$ cat config.mk
export PLATFORM = ihp-sg13g2
export DESIGN_NAME = reg_access_ctrl
export DESIGN_NICKNAME = d
export VERILOG_FILES = /design/src/rtl/reg_pkg.sv /design/src/rtl/reg_scoreboard.sv /design/src/rtl/reg_access_ctrl.sv
export SDC_FILE = /design/constraint.sdc
export NUM_CORES = 1
export LEC_CHECK = 0
export BUFFER_PORTS_ARGS = -buffer_cell sg13g2_buf_2
export CELL_PAD_IN_SITES_DETAIL_PLACEMENT = 1
export CELL_PAD_IN_SITES_GLOBAL_PLACEMENT = 2
export CORE_AREA = 18 18 112 115
export DETAILED_ROUTE_END_ITERATION = 7
export DIE_AREA = 0 0 130 133
export GPL_ROUTABILITY_DRIVEN = 0
export PLACE_DENSITY = 0.75
export SYNTH_ARGS = -nofsm -noshare
export SYNTH_HDL_FRONTEND = slang
export SYNTH_SLANG_ARGS = --single-unit
$ cat constraint.sdc
create_clock -name clk -period 0.88 [get_ports clk]
set_input_delay 0.044 -clock clk [delete_from_list [all_inputs] [get_ports clk]]
set_output_delay 0.044 -clock clk [all_outputs]
set_load 0.02 [all_outputs]
$ cat src/rtl/reg_pkg.sv
// Shared defaults and FSM state type for the register access controller.
// Consumers: reg_access_ctrl, reg_scoreboard (both honour REG_ACCESS_BYPASS_EN).
package reg_pkg;

    localparam int unsigned DefWord     = 8;
    localparam int unsigned DefRegSize  = 4;
    localparam int unsigned DefAddrSize = $clog2(DefRegSize);

    typedef enum logic [1:0] {
        StIdle = 2'd0,
        StRead = 2'd1,
        StHold = 2'd2
    } state_e;

    // A single-register file still needs a one-bit index.
    function automatic int unsigned addr_bits(input int unsigned n);
        return (n > 1) ? $clog2(n) : 1;
    endfunction

endpackage

$ cat src/rtl/reg_scoreboard.sv
// Pending-write scoreboard: one bit per register, set on issue, cleared on writeback.
// With REG_ACCESS_BYPASS_EN defined, a same-cycle writeback clear is visible to the hazard lookup.
module reg_scoreboard
    import reg_pkg::*;
#(
    parameter int unsigned REG_SIZE  = DefRegSize,
    parameter int unsigned ADDR_SIZE = DefAddrSize
) (
    input  logic                 clk,
    input  logic                 rst_n,
    input  logic                 set_en,
    input  logic [ADDR_SIZE-1:0] set_addr,
    input  logic                 clr_en,
    input  logic [ADDR_SIZE-1:0] clr_addr,
    input  logic [ADDR_SIZE-1:0] chk_src1,
    input  logic [ADDR_SIZE-1:0] chk_src2,
    input  logic [ADDR_SIZE-1:0] chk_dst,
    output logic                 hazard
);

    logic [REG_SIZE-1:0] pending_q;
    logic [REG_SIZE-1:0] pending_d;
    logic [REG_SIZE-1:0] pending_clr;

    always_comb begin
        pending_clr = pending_q;
        if (clr_en) begin
            pending_clr[clr_addr] = 1'b0;
        end
    end

    // Set is applied after clear so an issue to the register being written back stays pending.
    always_comb begin
        pending_d = pending_clr;
        if (set_en) begin
            pending_d[set_addr] = 1'b1;
        end
    end

    always_ff @(posedge clk or negedge rst_n) begin
        if (!rst_n) begin
            pending_q <= '0;
        end else begin
            pending_q <= pending_d;
        end
    end

`ifdef REG_ACCESS_BYPASS_EN
    assign hazard = pending_clr[chk_src1] | pending_clr[chk_src2] | pending_clr[chk_dst];
`else
    assign hazard = pending_q[chk_src1] | pending_q[chk_src2] | pending_q[chk_dst];
`endif

endmodule

$ cat src/rtl/reg_access_ctrl.sv
// Operand fetch controller: hazard-checked issue, register file read, operand hold until consumed.
// REG_ACCESS_BYPASS_EN enables same-cycle writeback forwarding into the operand path.
module reg_access_ctrl
    import reg_pkg::*;
#(
    parameter int unsigned  WORD      = DefWord,
    parameter int unsigned  REG_SIZE  = DefRegSize,
    localparam int unsigned ADDR_SIZE = addr_bits(REG_SIZE)
) (
    input  logic                 clk,
    input  logic                 rst_n,
    input  logic                 req_valid,
    output logic                 req_ready,
    input  logic [ADDR_SIZE-1:0] req_src1,
    input  logic [ADDR_SIZE-1:0] req_src2,
    input  logic [ADDR_SIZE-1:0] req_dst,
    output logic                 op_valid,
    input  logic                 op_ready,
    output logic [WORD-1:0]      op_a,
    output logic [WORD-1:0]      op_b,
    output logic [ADDR_SIZE-1:0] op_dst,
    input  logic                 wb_valid,
    input  logic [ADDR_SIZE-1:0] wb_addr,
    input  logic [WORD-1:0]      wb_data,
    output logic [ADDR_SIZE-1:0] rf_rd_addr1,
    output logic [ADDR_SIZE-1:0] rf_rd_addr2,
    input  logic [WORD-1:0]      rf_rd_data1,
    input  logic [WORD-1:0]      rf_rd_data2,
    output logic                 rf_wr_en,
    output logic [ADDR_SIZE-1:0] rf_wr_addr,
    output logic [WORD-1:0]      rf_wr_data
);

    state_e state_q, state_d;

    logic                 wb_en;
    logic                 hazard;
    logic                 accept;
    logic [ADDR_SIZE-1:0] src1_q, src1_d;
    logic [ADDR_SIZE-1:0] src2_q, src2_d;
    logic [ADDR_SIZE-1:0] dst_q, dst_d;
    logic [WORD-1:0]      op_a_q, op_a_d;
    logic [WORD-1:0]      op_b_q, op_b_d;
    logic [WORD-1:0]      rd_val1;
    logic [WORD-1:0]      rd_val2;

    // Writes are suppressed while reset is asserted, whatever wb_valid does.
    assign wb_en  = wb_valid & rst_n;
    assign accept = req_valid & req_ready;

    reg_scoreboard #(
        .REG_SIZE  (REG_SIZE),
        .ADDR_SIZE (ADDR_SIZE)
    ) u_scoreboard (
        .clk      (clk),
        .rst_n    (rst_n),
        .set_en   (accept),
        .set_addr (req_dst),
        .clr_en   (wb_en),
        .clr_addr (wb_addr),
        .chk_src1 (req_src1),
        .chk_src2 (req_src2),
        .chk_dst  (req_dst),
        .hazard   (hazard)
    );

    // State register
    always_ff @(posedge clk or negedge rst_n) begin
        if (!rst_n) begin
            state_q <= StIdle;
        end else begin
            state_q <= state_d;
        end
    end

    // Next-state logic
    always_comb begin
        state_d = state_q;
        unique case (state_q)
            StIdle:  if (accept) state_d = StRead;
            StRead:  state_d = StHold;
            StHold:  if (op_ready) state_d = StIdle;
            default: state_d = StIdle;
        endcase
    end

    // Output logic
    always_comb begin
        req_ready   = 1'b0;
        op_valid    = 1'b0;
        rf_rd_addr1 = src1_q;
        rf_rd_addr2 = src2_q;
        unique case (state_q)
            StIdle: begin
                req_ready   = ~hazard;
                rf_rd_addr1 = req_src1;
                rf_rd_addr2 = req_src2;
            end
            StHold:  op_valid = 1'b1;
            default: ;
        endcase
    end

`ifdef REG_ACCESS_BYPASS_EN
    // The file samples its read address on the same edge the writeback lands, so it returns
    // the old value; remember the writeback and substitute it when the read data is captured.
    logic            fwd1_q, fwd1_d;
    logic            fwd2_q, fwd2_d;
    logic [WORD-1:0] fwd_data_q, fwd_data_d;

    always_comb begin
        fwd1_d     = fwd1_q;
        fwd2_d     = fwd2_q;
        fwd_data_d = fwd_data_q;
        if (accept) begin
            fwd1_d     = wb_en && (wb_addr == req_src1);
            fwd2_d     = wb_en && (wb_addr == req_src2);
            fwd_data_d = wb_data;
        end
    end

    always_ff @(posedge clk or negedge rst_n) begin
        if (!rst_n) begin
            fwd1_q     <= 1'b0;
            fwd2_q     <= 1'b0;
            fwd_data_q <= '0;
        end else begin
            fwd1_q     <= fwd1_d;
            fwd2_q     <= fwd2_d;
            fwd_data_q <= fwd_data_d;
        end
    end

    assign rd_val1 = fwd1_q ? fwd_data_q : rf_rd_data1;
    assign rd_val2 = fwd2_q ? fwd_data_q : rf_rd_data2;
`else
    assign rd_val1 = rf_rd_data1;
    assign rd_val2 = rf_rd_data2;
`endif

    always_comb begin
        src1_d = src1_q;
        src2_d = src2_q;
        dst_d  = dst_q;
        op_a_d = op_a_q;
        op_b_d = op_b_q;
        if (accept) begin
            src1_d = req_src1;
            src2_d = req_src2;
            dst_d  = req_dst;
        end
        if (state_q == StRead) begin
            op_a_d = rd_val1;
            op_b_d = rd_val2;
        end
    end

    always_ff @(posedge clk or negedge rst_n) begin
        if (!rst_n) begin
            src1_q <= '0;
            src2_q <= '0;
            dst_q  <= '0;
            op_a_q <= '0;
            op_b_q <= '0;
        end else begin
            src1_q <= src1_d;
            src2_q <= src2_d;
            dst_q  <= dst_d;
            op_a_q <= op_a_d;
            op_b_q <= op_b_d;
        end
    end

    assign op_a       = op_a_q;
    assign op_b       = op_b_q;
    assign op_dst     = dst_q;
    assign rf_wr_en   = wb_en;
    assign rf_wr_addr = wb_addr;
    assign rf_wr_data = wb_data;

endmodule
# Yosys cells after proc, flatten, opt, wreduce, memory -nomap -nowiden
# Index checks and enable logic that the tools add are counted.
[word_totals] out_inout_bits=35 input_bits=37 reg_bits=28 elab_cells=48
[op_classes] n_eq_ne=4 n_reduce_logical=4 mux=19 order_cmp=6 bitwise_logic=8
[ops] cell="$lt 2x3->1 const B" count=4
[ops] cell="$mux 2" count=4
[ops] cell="$mux 4" count=2
[ops] cell="$mux 1" count=7
[ops] cell="$bmux 1 s2" count=3
[ops] cell="$pmux 2 s3" count=1
[ops] cell="$and 4x4->4" count=1
[ops] cell="$demux 1 s2" count=2
[ops] cell="$ge 2x1->1 const B" count=2
[ops] cell="$ne 2x2->1 const B" count=2
[ops] cell="$not 4->4" count=1
[ops] cell="$or 4x4->4" count=1
[ops] cell="$and 1x1->1" count=2
[ops] cell="$eq 2x1->1 const B" count=1
[ops] cell="$eq 2x2->1 const B" count=1
[ops] cell="$logic_and 1x1->1" count=2
[ops] cell="$logic_not 2->1" count=1
[ops] cell="$or 1x1->1" count=2
[ops] cell="$reduce_and 2->1" count=1
[ops] cell="$not 1->1" count=1

# Depth between registers and ports, before layout
# Gate-level depths: netlist (run 1).
[depth] word_depth=9 ltp_mapped=6 depth_no_buf=6

# Modules after synthesis
# From an unflattened synthesis (run 1), not the netlist that was laid out.
[hier_totals] hier_cells=106 hier_area_um2=2338.6
[by_module_without_submodules] mod="reg_access_ctrl" cells_per_inst=72 area_per_inst_um2=1867.0 instances=1 seq_area_each_um2=1175.7
[by_module_without_submodules] mod="reg_scoreboard" cells_per_inst=34 area_per_inst_um2=471.6 instances=1 seq_area_each_um2=196.0

# Worst setup path before layout (run 1)
# Ideal clock, no wire load.
[synth_path] kind="register to register" start="reg state_q[0]" end="reg dst_q[0], in the netlist op_dst[0]" arrival_time_ns=0.842 setup_slack_ns=-0.085 required_time_ns=0.758 setup_ns=0.122 period_less_slack_ns=0.965 stages_incl_launch_ff=6 path_cell_list="dfrbpq_1 > nor2_1 > nand2_1 > nor3_2 > buf_8 > mux2_1"
[synth_between] elab_chain_len=3
[synth_rtl] item="start, declared" line_no="reg_access_ctrl.sv:34" source="state_e state_q, state_d;"
[synth_rtl] item="start signal, assigned" line_no="reg_access_ctrl.sv:70" source="state_q <= StIdle;"
[synth_rtl] item="start signal, assigned" line_no="reg_access_ctrl.sv:72" source="state_q <= state_d;"
[synth_rtl] item="$logic_not 2->1" line_no="reg_access_ctrl.sv:93" source="unique case (state_q)"
[synth_rtl] item="$mux 1" line_no="reg_access_ctrl.sv:93"
[synth_rtl] item="$and 1x1->1" line_no="reg_access_ctrl.sv:49" source="assign accept = req_valid & req_ready;"
[synth_rtl] item="end signal, assigned" line_no="reg_access_ctrl.sv:168" source="dst_q <= dst_d;"
[synth_rtl] item="end, declared" line_no="reg_access_ctrl.sv:41" source="logic [ADDR_SIZE-1:0] dst_q, dst_d;"
# No other way between the ends.
# A chain may end at the register's enable or synchronous reset.

# Worst setup path after layout (run 1)
[layout_path] start="reg u_scoreboard.pending_q[2]" end="out req_ready"
[layout_between] elab_chain_len=6
[layout_rtl] item="start, declared" line_no="reg_scoreboard.sv:21" source="logic [REG_SIZE-1:0] pending_q;"
[layout_rtl] item="start signal, assigned" line_no="reg_scoreboard.sv:44" source="pending_q <= pending_d;"
[layout_rtl] item="$bmux 1 s2" line_no="reg_scoreboard.sv:51" source="assign hazard = pending_q[chk_src1] | pending_q[chk_src2] | pending_q[chk_dst];"
[layout_rtl] item="$mux 1 (not written as such)" line_no="reg_scoreboard.sv:51"
[layout_rtl] item="$or 1x1->1" line_no="reg_scoreboard.sv:51"
[layout_rtl] item="$or 1x1->1 (*)" line_no="reg_scoreboard.sv:51"
[layout_rtl] item="$not 1->1 (*)" line_no="reg_access_ctrl.sv:95" source="req_ready = ~hazard;"
[layout_rtl] item="$mux 1 (*)" line_no="reg_access_ctrl.sv:93"
[layout_rtl] item="end, declared" line_no="reg_access_ctrl.sv:13" source="output logic req_ready,"
# Every way passes the cells marked *; elsewhere a longest branch is shown, timed or not. The select of a mux whose other input is x is not followed.

==> metrics.txt, run 1 <==
status finished with violations; failing checks negative setup slack; nets@finish 217; Metal3 Wirelength 2350 um; syn nets approximately 140; Crit Path Max Fanout 3; Mapped Cells 105; static leakage 365 nW; Metal2 Wirelength 2650 um; H-tree level count 2; CTS Buffer Depth 2; initial antenna violation count 0; final cycle utilization of the critical path 113%; DRC violations left 0; vias per cell 5.48; Yosys cell types 20; CP arrival 0.95 ns; dpl hpwl 4160 um; Top Metal Used Metal4; Initial Utilization 26.4%; tap cells 0; Die ar. 0.0173 mm^2; crit path time final 0.991 ns; WP data required 0.84 ns; sequential area share after synthesis roughly three fifths; die width between 100 and 150 um; Worst slew margin 91.0%; top-area cell type share of the netlist area 58.8%; total power 5.20 mW; Cell Area, Synth 0.00233 mm^2; final hold viol count 0; worst skew pair latency approximately 0.2 ns; Pwr Density approximately 1700 mW/mm^2; drt pass-1 iters 4; DR vias 991; Core ar. 0.00885 mm^2; Synth Area per Inst 22.2 um^2; setup ws final -0.111 ns; DR WL Metal4 10 um; max-fanout violation count 0; Final setup viols 15; CTS Sinks 28; Synth Flop Type dfrbpq_1; CTS tree done; clock-pin slew on the worst setup and hold paths 0.05 ns; Yosys top cell by area dfrbpq_1; drt wl/cell between 20 and 30 um; Antenna Cells 0; Max VDD drop between 0.01 and 0.015 V; placed cell count between 150 and 200; Fmax 1010 MHz; cts hold-fix bufs 0; max-cap viol count 0; vias in the first global route 1,171; count leader, synth dfrbpq_1; worst clock skew between 0.004 and 0.005 ns; Initial DRC Count 44; Worst setup SP type register; I/O Pins 72; TritonCTS buffer count 5; WL final 5010 um; FF+latch count, synth 28; Die Y 133 um; RSZ-0062 raised after global routing yes; first-pass GRT wire length 7700 um; GRT Residual Overflow 0; Util after Layout around a third; largest net degree at the start of global routing 9; I/O Buffers 55; Pins Over Slew Limit 0; post-route insts no fill around 180; row count 25; synth cell count leaders 28 x dfrbpq_1, 25 x mux2_1, 11 x buf_1; Crit. End Element output pin; Worst-Margin Slew 0.226 ns; total track usage 4.11%; area grow syn2layout 32.0%; Synth area leaders dfrbpq_1 59%, mux2_1 19%, buf_1 3.4%; layout cell share with drive strength beyond 1 roughly two fifths; antenna viol nets, final 0; root buffer cell buf_4; Ys Warns 1; hold_ws about 0.036 ns; critical path class register to output pin; path category of the worst min-delay check input pin to register
kinds of logic after synthesis:
group | after synthesis | synth area share [%]
flip-flops | 28 | 58.8
multiplexers | 27 | 21.9
AND/OR/NAND/NOR | 22 | 8.48
buffers and inverters | 17 | 5.75
AO/OA/AOI/OAI | 11 | 5.05
metal layers:
metal	track usage [%]	vias to the layer above
Metal1	-	528
Metal2	9.90	459
Metal3	6.94	4
Metal4	0	0
Metal5	0	-
final timing paths:
kind	from	end	slack (ns)	cells after the start
setup / recovery	u_scoreboard.pending_q[2]$_DFF_PN0_	req_ready	-0.11	5
hold / removal	rf_rd_data2[2]	op_b[2]$_DFFE_PN0P_	0.04	2
setup reg to reg	u_scoreboard.pending_q[2]$_DFF_PN0_	src1_q[1]$_DFFE_PN0P_	-0.11	6
hold reg to reg	op_a[2]$_DFFE_PN0P_	op_a[2]$_DFFE_PN0P_	0.32	1
max in group asynchronous	rst_n	op_b[5]$_DFFE_PN0P_	0.48	2
min in group asynchronous	rst_n	u_scoreboard.pending_q[2]$_DFF_PN0_	0.10	1
layout make-up:
type	count	area, um^2
clock buffers	8	94.3
fillers	619	5770
inverters	4	21.8
multi-input cells	60	846
flip-flops and latches	28	1380
repair buffers	81	737
where the power goes:
part | switching (mW) | internal (mW)
combinational | 0.846 | 1.05
clock | 0.260 | 0.248
sequential | 0.208 | 2.59
total | 1.31 | 3.89
state kept, by name, indices dropped and copies added, names as in the netlist:
name / flops
op_b: 8
op_a: 8
state_q: 2
u_scoreboard.pending_q: 4
op_dst: 2
src1_q: 2
src2_q: 2
what timing repair did:
item | in CTS | in global routing
endpoints found under the hold margin | 0 | 0
setup buffers | 2 | 3
setup endpoints to repair | 20 | 28
resized for setup | 8 | 2
pin swaps | 4 | 1
through the flow:
stage | TNS, ns | area (um^2) | worst slack [ns]
2_1_floorplan | -0.0696 | 2340 | -0.0142
3_3_place_gp | -0.934 | 2890 | -0.125
3_5_place_dp | -1.25 | 2890 | -0.161
4_1_cts | -1.15 | 3050 | -0.119
5_1_grt | -2.11 | 3080 | -0.184
6_report | -0.971 | 3080 | -0.111
critical path: stages (launching register included):
cell and delay, ns:
dfrbpq_2 0.20, o21ai_1 0.05, nand4_1 0.15, buf_1 0.10, nor4_2 0.12, buf_2 0.14
cell usage in the layout (no fill, tap or decap), drive strengths merged:
cell and count:
buf 89, dfrbpq 28, mux2 26, nor2b 7
o21ai 5, a21o 5, inv 4, nor2 4
and2 3, nand2 3, nor3 2, nand4 1
mux4 1, nor4 1, a21oi 1, nand3 1
Note: power is estimated with default switching activity, not from simulation.
==> run 2, diff against run 1 <==
--- a/config.mk
+++ b/config.mk
@@ -6,13 +6,11 @@
 export NUM_CORES = 1
 export LEC_CHECK = 0
 export BUFFER_PORTS_ARGS = -buffer_cell sg13g2_buf_2
-export CELL_PAD_IN_SITES_DETAIL_PLACEMENT = 1
-export CELL_PAD_IN_SITES_GLOBAL_PLACEMENT = 2
-export CORE_AREA = 18 18 112 115
+export CORE_AREA = 18 18 94 97
 export DETAILED_ROUTE_END_ITERATION = 7
-export DIE_AREA = 0 0 130 133
+export DIE_AREA = 0 0 112 115
 export GPL_ROUTABILITY_DRIVEN = 0
-export PLACE_DENSITY = 0.75
+export PLACE_DENSITY = 0.74
 export SYNTH_ARGS = -nofsm -noshare
 export SYNTH_HDL_FRONTEND = slang
 export SYNTH_SLANG_ARGS = --single-unit
==> metrics.txt, run 2 (synthesis results as in run 1) <==
critical path cell sequence mux4_1 -> buf_1 -> nor4_2 -> buf_2; nets@finish 220 (+1.4%); worst clock skew 0.00155 ns (-0.00322 ns); GRT Residual Overflow 0 (unchanged); root buffer cell buf_4; Worst slew margin 91.0% (about the same); CTS Sinks 28 (unchanged); DRC violations left 0 (unchanged); area grow syn2layout 32.9%; Flop pwr share 54.0% (+0.3 points); Die ar. 0.0129 mm^2 (-26%); worst reg-to-reg setup slack -0.10 ns (about the same); DR vias 983 (-0.81%); Comb power frac 36.1% (-0.4 points); layout cell share with drive strength beyond 1 41.8% (+0.41 points); Antenna Cells 0 (unchanged); cts hold-fix bufs 0 (unchanged); final hold viol count 0 (unchanged); static leakage 184 nW (-50%); worst reg2reg endpoint src1_q[1]$_DFFE_PN0P_; hold path start rf_rd_data1[4]; Final setup viols 15 (unchanged); Max VDD drop 0.0103 V (-21%); Reg2Reg Launch Point u_scoreboard.pending_q[2]$_DFF_PN0_; design internal power 3.89 mW (about the same); tap cells 0 (unchanged); Initial Utilization 41.0% (+15 points); drt pass-1 iters 4 (unchanged); dpl hpwl 3910 um (-5.8%); RSZ-0062 raised after global routing yes; placed inst area 0.00292 mm^2 (+0.94%); TritonCTS buffer count 5 (unchanged); crit path time final 0.994 ns (+0.00214 ns); Die Y 115 um (-14%); post-route insts no fill 184 (+1.7%); H-tree level count 2 (unchanged); clock-pin slew on the worst setup and hold paths 0.05 ns (about the same); sw frac 25.4% (+0.11 points); Fmax 1010 MHz (-0.22%); drt wl/cell 26.2 um (-5.4%); Worst path max stage delay 0.20 ns (about the same); crit path max-delay cell type dfrbpq_2; design area 0.00310 mm^2 (+0.71%); total track usage 5.24% (+1.1 points); max-cap viol count 0 (unchanged); hold depth 2 (unchanged); first-pass GRT wire length 7130 um (-7.5%); Pwr Density 1680 mW/mm^2 (-0.63%); Worst-Margin Slew 0.225 ns (-0.00137 ns); die width 112 um (-14%); antenna viol nets, final 0 (unchanged); Initial DRC Count 33 (-25%); I/O Buffers 55 (unchanged); vias per cell 5.34 (-2.4%); status finished with violations; path category of the worst min-delay check input pin to register; initial antenna violation count 0 (unchanged); placed cell count 172 (+2.4%); clock share of power 9.9% (about the same); final cycle utilization of the critical path 113% (+0.24 points); total power 5.21 mW (about the same); critical path class register to output pin; highest-count cells in the layout ignoring fill and taps 57 x buf_2, 27 x buf_1, 25 x mux2_1, 22 x dfrbpq_1; worst r2r path cells 5 (-1); CP arrival 0.95 ns (about the same); worst min-delay path endpoint op_a[4]$_DFFE_PN0P_; Filler cells 309 (-50%); failing checks negative setup slack; WP data required 0.84 ns (about the same); worst skew pair latency 0.19 ns (about the same); CTS tree done; most common cell after layout, fill and taps aside buf_2; WL final 4820 um (-3.8%); row count 20 (-20%); CTS Buffer Depth 2 (unchanged); I/O Pins 72 (unchanged); Crit Path Max Fanout 3 (unchanged); vias in the first global route 1,048 (-11%); setup ws final -0.114 ns (-0.00214 ns); largest net degree at the start of global routing 9 (unchanged); Crit. End Element output pin; Core ar. 0.00570 mm^2 (-36%); Worst setup SP type register; Pins Over Slew Limit 0 (unchanged); max-fanout violation count 0 (unchanged); Psw 1.32 mW (+0.52%)
## run 2: cell types whose count changed in the layout (fill, tap and decap cells not counted), sizes merged
cell  change
buf       +3
## run 2: timing repair
item | 4_1_cts | 5_1_grt
gates resized for setup | 9 | 3
setup buffers | 4 | 0
setup endpoints to repair | 28 | 31
pin swaps | 7 | 1
## run 2: power by group through the flow
| stage | registers (mW) | logic (mW) | clock network, mW |
|---|---|---|---|
| detailed placement | 2.82 | 1.76 | 0 |
| finish | 2.81 | 1.88 | 0.514 |
| CTS | 2.82 | 1.87 | 0.531 |
| global placement | 2.81 | 1.72 | 0 |
| floorplan | 3.00 | 0.888 | 0 |
| global route | 2.88 | 2.03 | 0.575 |
## run 2: final cells by class
cell class,count,area (um^2),share of cell area [%]
Timing Repair Buffer,84,753,24.3
Multi-Input combinational cell,60,849,27.4
Inverter,4,21.8,0.702
Sequential cell,28,1380,44.6
Clock buffer,8,94.3,3.04
## run 2: metal layers
layer   share of wire [%]  routed length (um)  up-vias  GRT usage (%)
Metal2                 60                2910      434           15.3
Metal5                  0                   0        -              0
Metal4                1.4                  66        0         0.0388
Metal1                  -                   -      531              -
Metal3                 38                1840       18           6.91
## run 2: how the worst max path moves through the flow
stage	start	end	cells past startpoint
final	u_scoreboard.pending_q[2]$_DFF_PN0_	req_ready	4
after floorplan	u_scoreboard.pending_q[3]$_DFF_PN0_	op_dst[0]$_DFFE_PN0P_	4
after detailed placement	req_dst[1]	src1_q[1]$_DFFE_PN0P_	7
after global placement	req_dst[1]	src1_q[1]$_DFFE_PN0P_	7
after CTS	u_scoreboard.pending_q[2]$_DFF_PN0_	req_ready	4
after global routing	u_scoreboard.pending_q[0]$_DFF_PN0_	req_ready	5
## run 2: critical path: cells and delay by family (launching register included)
kind / cells / cell delay, ns
buf+inv: 2 / 0.23
flops: 1 / 0.20
mux: 1 / 0.19
simple gates: 1 / 0.14
## run 2: through the flow
| stage | utilization [%] | hold slack, ns | setup TNS [ns] | worst slack, ns |
|---|---|---|---|---|
| floorplan | - | 0.141 | -0.0696 | -0.0142 |
| global placement | 51.2 | 0.0881 | -0.979 | -0.112 |
| detailed placement | 51.2 | 0.0881 | -1.29 | -0.124 |
| CTS | 54.1 | 0.0320 | -0.844 | -0.110 |
| global route | 54.4 | 0.0236 | -1.95 | -0.203 |
| finish | 54.4 | 0.0379 | -0.797 | -0.114 |
